### config.mk
export PLATFORM = asap7
export DESIGN_NAME = bin_to_bcd_seq_flat
export DESIGN_NICKNAME = d
export VERILOG_FILES = /design/src/rtl/bin_to_bcd_seq_if.sv /design/src/rtl/bin_to_bcd_seq.sv /design/src/flat_wrapper.sv
export SDC_FILE = /design/constraint.sdc
export NUM_CORES = 1
export LEC_CHECK = 0
export ABC_AREA = 1
export BUFFER_PORTS_ARGS = -buffer_cell BUFx2_ASAP7_75t_R
export CAP_MARGIN = 25
export CORE_MARGIN = 1
export CORE_UTILIZATION = 57
export CORNER = TC
export DETAILED_ROUTE_END_ITERATION = 10
export PLACE_DENSITY_LB_ADDON = 0.15
export SYNTH_ARGS = -nofsm -noshare
export SYNTH_HDL_FRONTEND = slang
export SYNTH_SLANG_ARGS = --single-unit
### constraint.sdc
# times in ps, capacitances in fF
create_clock -name clk -period 320 [get_ports clk]
set_clock_uncertainty 15 [all_clocks]
set_input_delay 48 -clock clk [delete_from_list [all_inputs] [get_ports clk]]
set_output_delay 48 -clock clk [all_outputs]
set_load 1 [all_outputs]
### src/rtl/bin_to_bcd_seq_if.sv
`default_nettype none
// ============================================================================
//  Module      : bin_to_bcd_seq_if
//  Description : Start/busy/done handshake and result bus of the sequential
//                binary-to-BCD converter.
//  Revision    : 1.0 - initial release
// ============================================================================
interface bin_to_bcd_seq_if #(
    parameter int IN_WIDTH = 8,
    parameter int DIGITS   = 3
);
    logic                  start;
    logic [IN_WIDTH-1:0]   bin_in;
    logic                  busy;
    logic                  done;
    logic [DIGITS*4-1:0]   bcd;
    logic                  ovf;
    logic                  neg;

    modport master (
        output start, bin_in,
        input  busy, done, bcd, ovf, neg
    );

    modport slave (
        input  start, bin_in,
        output busy, done, bcd, ovf, neg
    );
endinterface
`default_nettype wire

### src/rtl/bin_to_bcd_seq.sv
`default_nettype none
// ============================================================================
//  Module      : bin_to_bcd_seq
//  Description : Double-dabble converter, one add-3/shift step per clock.
//                Define SIGNED_INPUT_EN to treat bin_in as two's complement.
//  Revision    : 1.0 - initial release
// ============================================================================
module bin_to_bcd_seq #(
    parameter int IN_WIDTH = 8,
    parameter int DIGITS   = 3
) (
    input  logic               clk,
    input  logic               rst_n,
    bin_to_bcd_seq_if.slave    bus
);

    localparam int c_BCD_W = DIGITS * 4;
    localparam int c_CNT_W = $clog2(IN_WIDTH + 1);

    typedef enum logic [1:0] {
        ST_IDLE   = 2'd0,
        ST_SHIFT  = 2'd1,
        ST_FINISH = 2'd2
    } state_t;

    state_t               r_state;
    logic [IN_WIDTH-1:0]  r_sr;
    logic [c_BCD_W-1:0]   r_acc;
    logic [c_CNT_W-1:0]   r_cnt;
    logic                 r_ovf_int;
    logic                 r_sign;
    logic                 r_busy;
    logic                 r_done;
    logic [c_BCD_W-1:0]   r_bcd;
    logic                 r_ovf;
    logic                 r_neg;

    logic [IN_WIDTH-1:0]  w_mag;
    logic                 w_sign;
    logic [c_BCD_W-1:0]   w_adj;

`ifdef SIGNED_INPUT_EN
    // Negating the most-negative value wraps to itself, which is the correct
    // unsigned magnitude 2^(IN_WIDTH-1).
    assign w_sign = bus.bin_in[IN_WIDTH-1];
    assign w_mag  = w_sign ? (-bus.bin_in) : bus.bin_in;
`else
    assign w_sign = 1'b0;
    assign w_mag  = bus.bin_in;
`endif

    for (genvar gi = 0; gi < DIGITS; gi++) begin : g_nib
        assign w_adj[gi*4 +: 4] = (r_acc[gi*4 +: 4] >= 4'd5) ?
                                  (r_acc[gi*4 +: 4] + 4'd3) : r_acc[gi*4 +: 4];
    end

    always_ff @(posedge clk or negedge rst_n) begin
        if (!rst_n) begin
            r_state   <= ST_IDLE;
            r_sr      <= '0;
            r_acc     <= '0;
            r_cnt     <= '0;
            r_ovf_int <= 1'b0;
            r_sign    <= 1'b0;
            r_busy    <= 1'b0;
            r_done    <= 1'b0;
            r_bcd     <= '0;
            r_ovf     <= 1'b0;
            r_neg     <= 1'b0;
        end else begin
            r_done <= 1'b0;
            case (r_state)
                ST_IDLE: begin
                    if (bus.start) begin
                        r_sr      <= w_mag;
                        r_sign    <= w_sign;
                        r_acc     <= '0;
                        r_ovf_int <= 1'b0;
                        r_cnt     <= c_CNT_W'(IN_WIDTH);
                        r_busy    <= 1'b1;
                        r_state   <= ST_SHIFT;
                    end
                end
                ST_SHIFT: begin
                    // A digit carried out of the top nibble means the value
                    // needs more digits than this instance has.
                    r_acc <= {w_adj[c_BCD_W-2:0], r_sr[IN_WIDTH-1]};
                    r_sr  <= r_sr << 1;
                    if (w_adj[c_BCD_W-1]) begin
                        r_ovf_int <= 1'b1;
                    end
                    r_cnt <= r_cnt - 1'b1;
                    if (r_cnt == c_CNT_W'(1)) begin
                        r_state <= ST_FINISH;
                    end
                end
                ST_FINISH: begin
                    r_bcd   <= r_ovf_int ? '1 : r_acc;
                    r_ovf   <= r_ovf_int;
                    r_neg   <= r_sign;
                    r_done  <= 1'b1;
                    r_busy  <= 1'b0;
                    r_state <= ST_IDLE;
                end
                default: begin
                    r_busy  <= 1'b0;
                    r_state <= ST_IDLE;
                end
            endcase
        end
    end

    assign bus.busy = r_busy;
    assign bus.done = r_done;
    assign bus.bcd  = r_bcd;
    assign bus.ovf  = r_ovf;
    assign bus.neg  = r_neg;

endmodule
`default_nettype wire

### src/flat_wrapper.sv
// flat-port wrapper written by rule: the top's interface ports become plain ports
module bin_to_bcd_seq_flat 
#(
    parameter int IN_WIDTH = 8,
    parameter int DIGITS   = 3
)
  (clk, rst_n, bus_start, bus_bin_in, bus_busy, bus_done, bus_bcd, bus_ovf, bus_neg);
  bin_to_bcd_seq_if #(.IN_WIDTH(IN_WIDTH), .DIGITS(DIGITS)) bus_i ();
  input  logic clk;
  input  logic rst_n;
  input wire logic [$bits(bus_i.start)-1:0] bus_start;
  input wire logic [$bits(bus_i.bin_in)-1:0] bus_bin_in;
  output wire logic [$bits(bus_i.busy)-1:0] bus_busy;
  output wire logic [$bits(bus_i.done)-1:0] bus_done;
  output wire logic [$bits(bus_i.bcd)-1:0] bus_bcd;
  output wire logic [$bits(bus_i.ovf)-1:0] bus_ovf;
  output wire logic [$bits(bus_i.neg)-1:0] bus_neg;
  assign bus_i.start = bus_start;
  assign bus_i.bin_in = bus_bin_in;
  assign bus_busy = bus_i.busy;
  assign bus_done = bus_i.done;
  assign bus_bcd = bus_i.bcd;
  assign bus_ovf = bus_i.ovf;
  assign bus_neg = bus_i.neg;
  bin_to_bcd_seq #(.IN_WIDTH(IN_WIDTH), .DIGITS(DIGITS)) u_core (.clk(clk), .rst_n(rst_n), .bus(bus_i));
endmodule
After elaboration in Yosys (flattened, before gate mapping)
Cells that the tools add are included.
{"block": "totals", "register_bits": 42, "out_inout_bits": 16, "inputBits": 11, "wordCells": 48}
{"block": "op_classes", "reduce_logical": 6, "n_bitwise": 1, "addsub": 4, "n_lt_le_gt_ge": 3, "eq_ne": 6, "mux": 19}
{"op": "$mux W12", "count": 2}
{"op": "$pmux W12 S2", "count": 1}
{"op": "$mux W4", "count": 4}
{"op": "$pmux W8 S2", "count": 1}
{"op": "$add A4 B2 Y4 const B", "count": 3}
{"op": "$ge A4 B3 Y1 const B", "count": 3}
{"op": "$mux W8", "count": 1}
{"op": "$pmux W4 S2", "count": 1}
{"op": "$reduce_and A2 Y1", "count": 3}
{"op": "$eq A4 B1 Y1 const B", "count": 1}
{"op": "$mux W1", "count": 4}
{"op": "$mux W2", "count": 2}
{"op": "$ne A2 B1 Y1 const B", "count": 2}
{"op": "$pmux W1 S2", "count": 2}
{"op": "$pmux W2 S2", "count": 1}
{"op": "$sub A4 B1 Y4 const B", "count": 1}
{"op": "$reduce_and A3 Y1", "count": 1}
{"op": "$eq A2 B1 Y1 const B", "count": 1}
{"op": "$eq A2 B2 Y1 const B", "count": 1}
{"op": "$logic_not A2 Y1", "count": 1}
{"op": "$ne A2 B2 Y1 const B", "count": 1}
{"op": "$reduce_bool A2 Y1", "count": 1}
{"op": "$not A1 Y1", "count": 1}

Logic depth before layout (Yosys ltp)
Gate-level depths: netlist (run 1).
{"block": "depth", "ltp_word": 4, "depth_mapped": 6, "depth_no_buf": 5}

Worst setup path before layout (run 1)
Ideal clock, no wire load.
{"block": "synth_timing", "path_kind": "register -> register", "startpoint": "reg u_core.r_state[0]", "endpoint": "reg u_core.r_sr[7]", "synth_period_minus_slack_ps": 237.0, "setup_time_ps": 28.3, "t_arrival_ps": 193.7, "path_slack_ps": 83.0, "stages_incl_launch_ff": 7, "n_path_buf": 1, "cell_sequence": "DFFASRHQNx1 -> INVx2 -> OAI21x1 -> INVx4 -> BUFx12f -> OAI21x1 -> OAI22x1"}
{"block": "synth_via", "elab_chain_len": 3}
{"item": "start, declared", "line_no": "bin_to_bcd_seq.sv:26", "source": "state_t r_state;"}
{"item": "start signal, assigned", "line_no": "bin_to_bcd_seq.sv:59", "source": "r_state <= ST_IDLE;"}
{"item": "start signal, assigned", "line_no": "bin_to_bcd_seq.sv:81", "source": "r_state <= ST_SHIFT;"}
{"item": "start signal, assigned", "line_no": "bin_to_bcd_seq.sv:94", "source": "r_state <= ST_FINISH;"}
{"item": "$eq A2 B1 Y1 / $logic_not A2 Y1 (equally long branches)", "line_no": "bin_to_bcd_seq.sv:72", "source": "case (r_state)"}
{"item": "$reduce_bool A2 Y1 (no source line) / $ne A2 B2 Y1 (equally long branches)"}
{"item": "$reduce_and A2 Y1 (no source line)"}
{"item": "end signal, assigned", "line_no": "bin_to_bcd_seq.sv:75", "source": "r_sr <= w_mag;"}
{"item": "end signal, assigned", "line_no": "bin_to_bcd_seq.sv:88", "source": "r_sr <= r_sr << 1;"}
{"item": "end, declared", "line_no": "bin_to_bcd_seq.sv:27", "source": "logic [IN_WIDTH-1:0] r_sr;"}
Parallel ways exist; a longest one is shown, timed or not.
A chain may end at the register's enable or synchronous reset.

Worst setup path after layout (run 1)
{"block": "layout_timing", "startpoint": "reg u_core.r_state[1]", "endpoint": "reg u_core.r_sr[6]"}
Same word-level chain as after synthesis.

==> flow_summary.json, run 1 <==
{
  "run_status": "finished, final reports clean",
  "worst_setup_hold_path_clk_slew_ps": 37,
  "die_h_um": 9.43,
  "drive_gt1_share_pct": 23.5,
  "vias_per_cell": 5.79,
  "end_kind": "register",
  "clk-insertion-delay-late_ps": 54,
  "finalHoldWorstSlack_ps": 8.38,
  "internal_power_uw": 489,
  "synth_top_area_cell": "DFFASRHQNx1",
  "arrival_time_reported_for_the_critical_path_endpoint_ps": 274,
  "place_hpwl_um": 327,
  "numPortBuffers": 25,
  "maximum_number_of_pins_on_one_net_before_global_route_repair": 43,
  "antenna_violating_nets_post_route": 0,
  "fin_tns_setup_ps": 0,
  "cts_root_buffer": "BUFx2",
  "dieWidth_um": 9.43,
  "synthFlopType": "DFFASRHQNx1",
  "die_footprint_um2": 88.8,
  "combPwrFrac_pct": 49.1,
  "cts_made_buffers": 5,
  "fin_ws_ps": 63.3,
  "tightestPinTransition_ps": 178,
  "mappedNetlistArea_um2": 31.4,
  "final_nets": 287,
  "final_max_slew_viol_count": 0,
  "clock_sink_count": 42,
  "startpoint_type": "register",
  "ir_worst_vdd_mv": 4.65,
  "total_routing_usage_gr_pct": 6.92,
  "yosys_warnings": 1,
  "finalHoldViolations": 0,
  "drcViolationCount": 0,
  "grt_remaining_overflow": 0,
  "drt-m2-wl_um": 176,
  "drt_first_iter_violations": 20,
  "net-switching-power_uw": 335,
  "rsz_0062_raised_after_global_routing": "false",
  "cts-root-to-sink-buffers": 2,
  "seq_power_share_pct": 39.9,
  "core.rowCount": 27,
  "synthArstFlopShare_pct": 100,
  "register_bit_total_from_synthesis": 42,
  "finalWeightedCongestion": 0.528,
  "global_route_wire_length_before_repair_um": 792,
  "synth.yosys.seq_area_share_pct": 50.6,
  "cts.repair.resized": 0,
  "p_leak_nw": 21.7,
  "maxCapViolCount": 0,
  "antennaDiodeCount": 0,
  "post_synth_inst_count": 202,
  "num_vias": 1918,
  "clock_tree_from_tritoncts": "built",
  "drt-wirelength-per-cell_um": 1.38,
  "fmax_mhz": 3900,
  "core_region_area_um2": 53.9,
  "slew-limit-headroom_pct": 44.4,
  "firstDrtPassIters": 3,
  "m4RoutedLength_um": 48,
  "power_switching_share_pct": 40.6,
  "final_period_minus_worst_setup_slack_ps": 257,
  "final_min_period_over_clock_period_pct": 80.2,
  "io_pins": 27,
  "grt_pass1_vias": 1836,
  "cts_max_level": 2,
  "initial_core_util_pct": 58.3,
  "ws_path_type": "register to register",
  "cp_max_fo": 18,
  "netlist_top_cells_area": "DFFASRHQNx1 51%, OAI21x1 6.3%, AOI22x1 5.6%",
  "drt-total-wl_um": 458,
  "post_synth_num_cell_types": 29,
  "cp_data_required_time_ps": 337,
  "p_clk_share_pct": 11.0,
  "post-synth-top-area-fraction_pct": 50.6,
  "setup_viol": 0,
  "power-per-cell-area_mw_per_mm2": 22100,
  "synthesis.area_per_instance_um2": 0.156,
  "wl_m3_um": 219,
  "area_delta_synth_final_pct": 18.5,
  "most_common_library_cells_after_synthesis": "42 x DFFASRHQNx1, 30 x INVx1, 17 x OAI21x1, 13 x NAND2x1",
  "dp_slack_ps": 66.3,
  "post-synth-top-count-cell": "DFFASRHQNx1",
  "worstHoldPathType": "input port to asynchronous set/reset pin"
}
[critical path, stage by stage, from the launching register on]
cell	delay, ps
DFFASRHQNx1	65
BUFx3	34
OAI21x1	38
INVx4	42
OAI21x1	22
OAI22x1	14
[path summary, 6_finish.rpt]
check	from	cells after the start	endpoint	slack [ps]
max in group asynchronous	rst_n	1	u_core.r_sr[6]	245
min reg2reg	u_core.r_sr[7]	1	u_core.r_acc[0]	39
min in group clk	bus_bin_in[0]	3	u_core.r_sr[0]	10
max	u_core.r_state[1]	5	u_core.r_sr[6]	63
min	rst_n	1	u_core.bus.bcd[7]	8
max reg2reg	u_core.r_state[1]	5	u_core.r_sr[6]	63
[sequential cells by signal (all words and copies together), names as in the netlist]
name              flops
u_core.bus.bcd       12
u_core.bus.busy       1
u_core.bus.done       1
u_core.bus.ovf        1
u_core.r_acc         12
u_core.r_cnt          4
u_core.r_ovf_int      1
u_core.r_sr           8
u_core.r_state        2
[logic make-up (layout without fill, tap and decap cells)]
| group | count (synthesis) | count (layout) | share of synthesized area, % |
|---|---|---|---|
| AOI/OAI and AO/OA | 58 | 58 | 22.8 |
| xor gates and xnor gates | 8 | 8 | 4.08 |
| buffers and inverters | 46 | 80 | 8.95 |
| DFF | 42 | 42 | 50.6 |
| other | 2 | 43 | 0.278 |
| and+or+nand+nor | 46 | 46 | 13.3 |
[final cells by class]
cell class	instances	area, um^2
Fill cell	276	16.7
Sequential cell	42	15.9
Multi-Input combinational cell	112	12.6
Timing Repair Buffer	38	2.84
Tie cell	43	1.88
Inverter	34	1.59
Tap cell	54	1.57
Clock buffer	8	0.816
[power groups by stage]
stage | combinational [mW] | clock, mW | sequential [mW]
2_1_floorplan | 0.374 | 0 | 0.313
3_3_place_gp | 0.401 | 0 | 0.334
3_5_place_dp | 0.404 | 0 | 0.334
4_1_cts | 0.407 | 0.0923 | 0.329
5_1_grt | 0.427 | 0.0964 | 0.334
6_report | 0.405 | 0.0904 | 0.329
[stage by stage]
| step | cells | util [%] | power (mW) | instance area (um^2) |
|---|---|---|---|---|
| 2_1_floorplan | 243 | - | 0.687 | 33.2 |
| 3_3_place_gp | 315 | 66.5 | 0.735 | 35.8 |
| 3_5_place_dp | 315 | 66.5 | 0.739 | 35.8 |
| 4_1_cts | 331 | 69.0 | 0.829 | 37.2 |
| 5_1_grt | 331 | 69.0 | 0.858 | 37.2 |
| 6_report | 331 | 69.0 | 0.824 | 37.2 |
[what timing repair did]
action,in CTS,in global routing
setup buffers,0,0
endpoints found under the hold margin,8,0
hold buffers,8,0
[cell usage in the layout, fill, tap and decap left out, drive strengths merged]
| master | count |
|---|---|
| OA21 | 1 |
| OR3 | 2 |
| OAI21 | 17 |
| NOR3 | 1 |
| NOR2 | 13 |
| AO22 | 4 |
| AO21 | 9 |
| XOR2 | 5 |
| INV | 34 |
| AOI22 | 12 |
| OR2 | 3 |
| AOI21 | 6 |
| TIEHI | 42 |
| DFFASRHQN | 42 |
| AND3 | 11 |
| BUF | 46 |
| AND2 | 2 |
| XNOR2 | 3 |
| TIELO | 1 |
| OAI22 | 9 |
| NAND2 | 13 |
| OR4 | 1 |
[per-layer routing]
layer  track usage [%]  share of wire, %  vias to the layer above
M7                   0                 0                        -
M6                   0                 0                        0
M5                2.29               2.8                        0
M4                2.70                10                       15
M3                13.3                48                       92
M2                15.6                38                     1050
M1                   -                 -                      761
Power figures use the tool's default switching activity.
==> run 2: changes to the inputs <==
Settings changed: ABC_AREA 1 to 0, CORE_UTILIZATION 57 to 53.
Clock period 320 ps to 211 ps, I/O delays scaled along.
==> run 2 against run 1 <==
Net effect:
- the run now ends with negative setup slack unresolved
- synthesized area about the same
- non-clock buffer count increased by 32
- via count increased by 16%
- flip-flop and latch count unchanged
- global-route usage increased by 0.29 points
- clock power increased by 14%
- sequential share of layout area decreased by 3.5 points
- utilization increased by 0.92 points
- register-to-register slack got worse by 78 ps
- total power increased by 50%
- worst hold slack got worse by 8.2 ps
- final area increased by 8.9%
- highest routed layer unchanged
==> flow_summary.json, run 2 <==
{
  "core_region_area_um2": 58.0,
  "synth.yosys.seq_area_share_pct": 50.6,
  "post-synth-top-count-cell": "DFFASRHQNx1",
  "violations": "negative setup slack",
  "fin_tns_setup_ps": -218,
  "drive_gt1_share_pct": 34.9,
  "clk-insertion-delay-late_ps": 53,
  "most_common_library_cells_after_synthesis": "42 x DFFASRHQNx1, 33 x INVx1, 19 x AOI21x1, 15 x AND3x1, 13 x AO21x1",
  "p_clk_share_pct": 8.4,
  "place_hpwl_um": 386,
  "mappedNetlistArea_um2": 31.4,
  "ir_worst_vdd_mv": 5.98,
  "crit_path_max_incr_delay_ps": 80,
  "dp_slack_ps": -21.9,
  "setup_viol": 27,
  "vias_per_cell": 6.01,
  "finalWeightedCongestion": 0.512,
  "clock_tree_from_tritoncts": "built",
  "finalHoldViolations": 0,
  "final_nets": 326,
  "drt-total-wl_um": 538,
  "numPortBuffers": 25,
  "drt_first_iter_violations": 45,
  "cts_root_buffer": "BUFx2",
  "grt_pass1_vias": 2055,
  "seq_power_share_pct": 37.3,
  "synthFlopType": "DFFASRHQNx1",
  "dieWidth_um": 9.70,
  "drt-wirelength-per-cell_um": 1.45,
  "reg2regPathDepth": 4,
  "firstDrtPassIters": 5,
  "timing.critical_path.buf_inv": 1,
  "global_route_wire_length_before_repair_um": 897,
  "arrival_time_reported_for_the_critical_path_endpoint_ps": 247,
  "p_leak_nw": 28.5,
  "maxCapViolCount": 0,
  "drcViolationCount": 0,
  "netlist_top_cells_area": "DFFASRHQNx1 51%, AOI21x1 7.0%, INVx1 4.6%",
  "clock_sink_count": 42,
  "grt_remaining_overflow": 0,
  "rsz_0062_raised_after_global_routing": "true",
  "critical_path_stages": 4,
  "layout_commonest_cell": "BUFx2",
  "final_max_slew_viol_count": 0,
  "final_util_pct": 70.0,
  "antennaDiodeCount": 0,
  "critPathSlowestCell": "DFFASRHQNx1",
  "initial_core_util_pct": 54.3,
  "power_total_mw": 1.24,
  "fmax_mhz": 4440,
  "num_vias": 2228,
  "slew-limit-headroom_pct": 77.9,
  "total_routing_usage_gr_pct": 7.21,
  "synthArstFlopShare_pct": 100,
  "post-synth-top-area-fraction_pct": 50.6,
  "fin_ws_ps": -14.3,
  "ws_path_type": "register to register",
  "worst_setup_hold_path_clk_slew_ps": 36,
  "combPwrFrac_pct": 54.4,
  "power_switching_share_pct": 38.0,
  "yosys_warnings": 1,
  "register_bit_total_from_synthesis": 42,
  "final_period_minus_worst_setup_slack_ps": 225,
  "core.rowCount": 28,
  "io_pins": 27,
  "most-common-layout-cells": "44 x BUFx2, 42 x DFFASRHQNx1, 42 x TIEHIx1",
  "maximum_number_of_pins_on_one_net_before_global_route_repair": 28,
  "cp_max_fo": 10,
  "cts-root-to-sink-buffers": 2,
  "run_status": "finished with violations",
  "worstHoldPathType": "input port to asynchronous set/reset pin",
  "internal_power_uw": 766,
  "cts_max_level": 2,
  "end_kind": "register",
  "cp_data_required_time_ps": 232,
  "path_cells": "BUFx6f -> OR3x1 -> OA211x2 -> AOI21x1",
  "area_delta_synth_final_pct": 29.0,
  "cts_made_buffers": 5,
  "antenna_violating_nets_post_route": 0,
  "tightestPinTransition_ps": 70.7,
  "post_synth_num_cell_types": 32,
  "die_h_um": 9.70,
  "die_footprint_um2": 94.1,
  "top_cell_family_by_delay_on_the_critical_path": "flip-flops",
  "net-switching-power_uw": 469,
  "final_min_period_over_clock_period_pct": 107,
  "power-per-cell-area_mw_per_mm2": 30500,
  "post_synth_inst_count": 209,
  "startpoint_type": "register",
  "synthesis.area_per_instance_um2": 0.150,
  "synth_top_area_cell": "DFFASRHQNx1"
}
-- run 2: cell types whose count changed in the layout (fill, tap and decap cells not counted), sizes merged, moves of 9 or more --
cell / change
BUF: +31
NOR2: -9
AOI22: -12
OA211: +11
OAI21: -11
AOI21: +13
-- run 2: layout make-up --
class                      count  area [um^2]
clock buffer                   7        0.510
timing repair buffer          70         6.20
tie                           43         1.88
timing repair inverter         1        0.102
tap                           56         1.63
fill                         321         17.4
multi-input combinational    116         12.6
inverter                      36         1.74
sequential                    42         15.9
-- run 2: cells by family after synthesis --
logic type	count (synthesis)	synth area share, %
AOI/OAI and AO/OA	67	24.2
buffers and inverters	50	9.60
and+or+nand+nor	44	13.1
DFF	42	50.6
xor gates and xnor gates	4	2.13
other	2	0.278
-- run 2: worst min-delay path, delay by kind of cell --
kind                   cells  cell delay (ps)
buffers and inverters      4               74
-- run 2: metrics by stage --
stage | cell area [um^2] | instances | hold WS (ps)
after floorplan | 33.4 | 250 | -4.51
after global placement | 38.0 | 343 | 27.6
after detailed placement | 38.0 | 343 | 27.8
after CTS | 39.9 | 366 | 1.33
after global routing | 40.6 | 371 | 0.423
final | 40.6 | 371 | 0.138
-- run 2: path summary, 6_finish.rpt --
path	from	endpoint	slack [ps]
worst min register to register	u_core.r_sr[1]	u_core.r_sr[1]	40
worst max-delay path	u_core.r_state[0]	u_core.r_sr[5]	-14
worst max register to register	u_core.r_state[0]	u_core.r_sr[5]	-14
max in group asynchronous	rst_n	u_core.bus.bcd[11]	140
worst min-delay path	rst_n	u_core.r_sr[4]	0.1
min in group clk	bus_start	u_core.r_sr[7]	8
-- run 2: per-layer routing --
layer  routed length [um]  vias up  global-route usage [%]
M1                      -      868                       -
M2                    202     1231                    15.6
M3                    281      106                    15.2
M4                     39       23                    1.94
M5                     15        0                    2.20
M6                      0        0                       0
M7                      0        -                       0
-- run 2: power groups by stage --
stage                     registers, mW  clock network, mW  logic, mW
after CTS                         0.462              0.104      0.643
after detailed placement          0.470                  0      0.617
final                             0.460              0.103      0.672
after floorplan                   0.452                  0      0.489
after global routing              0.467              0.111      0.702
after global placement            0.470                  0      0.612
-- run 2: what timing repair did --
item,4_1_cts,5_1_grt
setup buffers,3,4
pin swaps,9,6
resized for setup,9,6
hold buffers,12,0
setup endpoints to repair,34,38
endpoints found under the hold margin,23,0
cloned,1,1
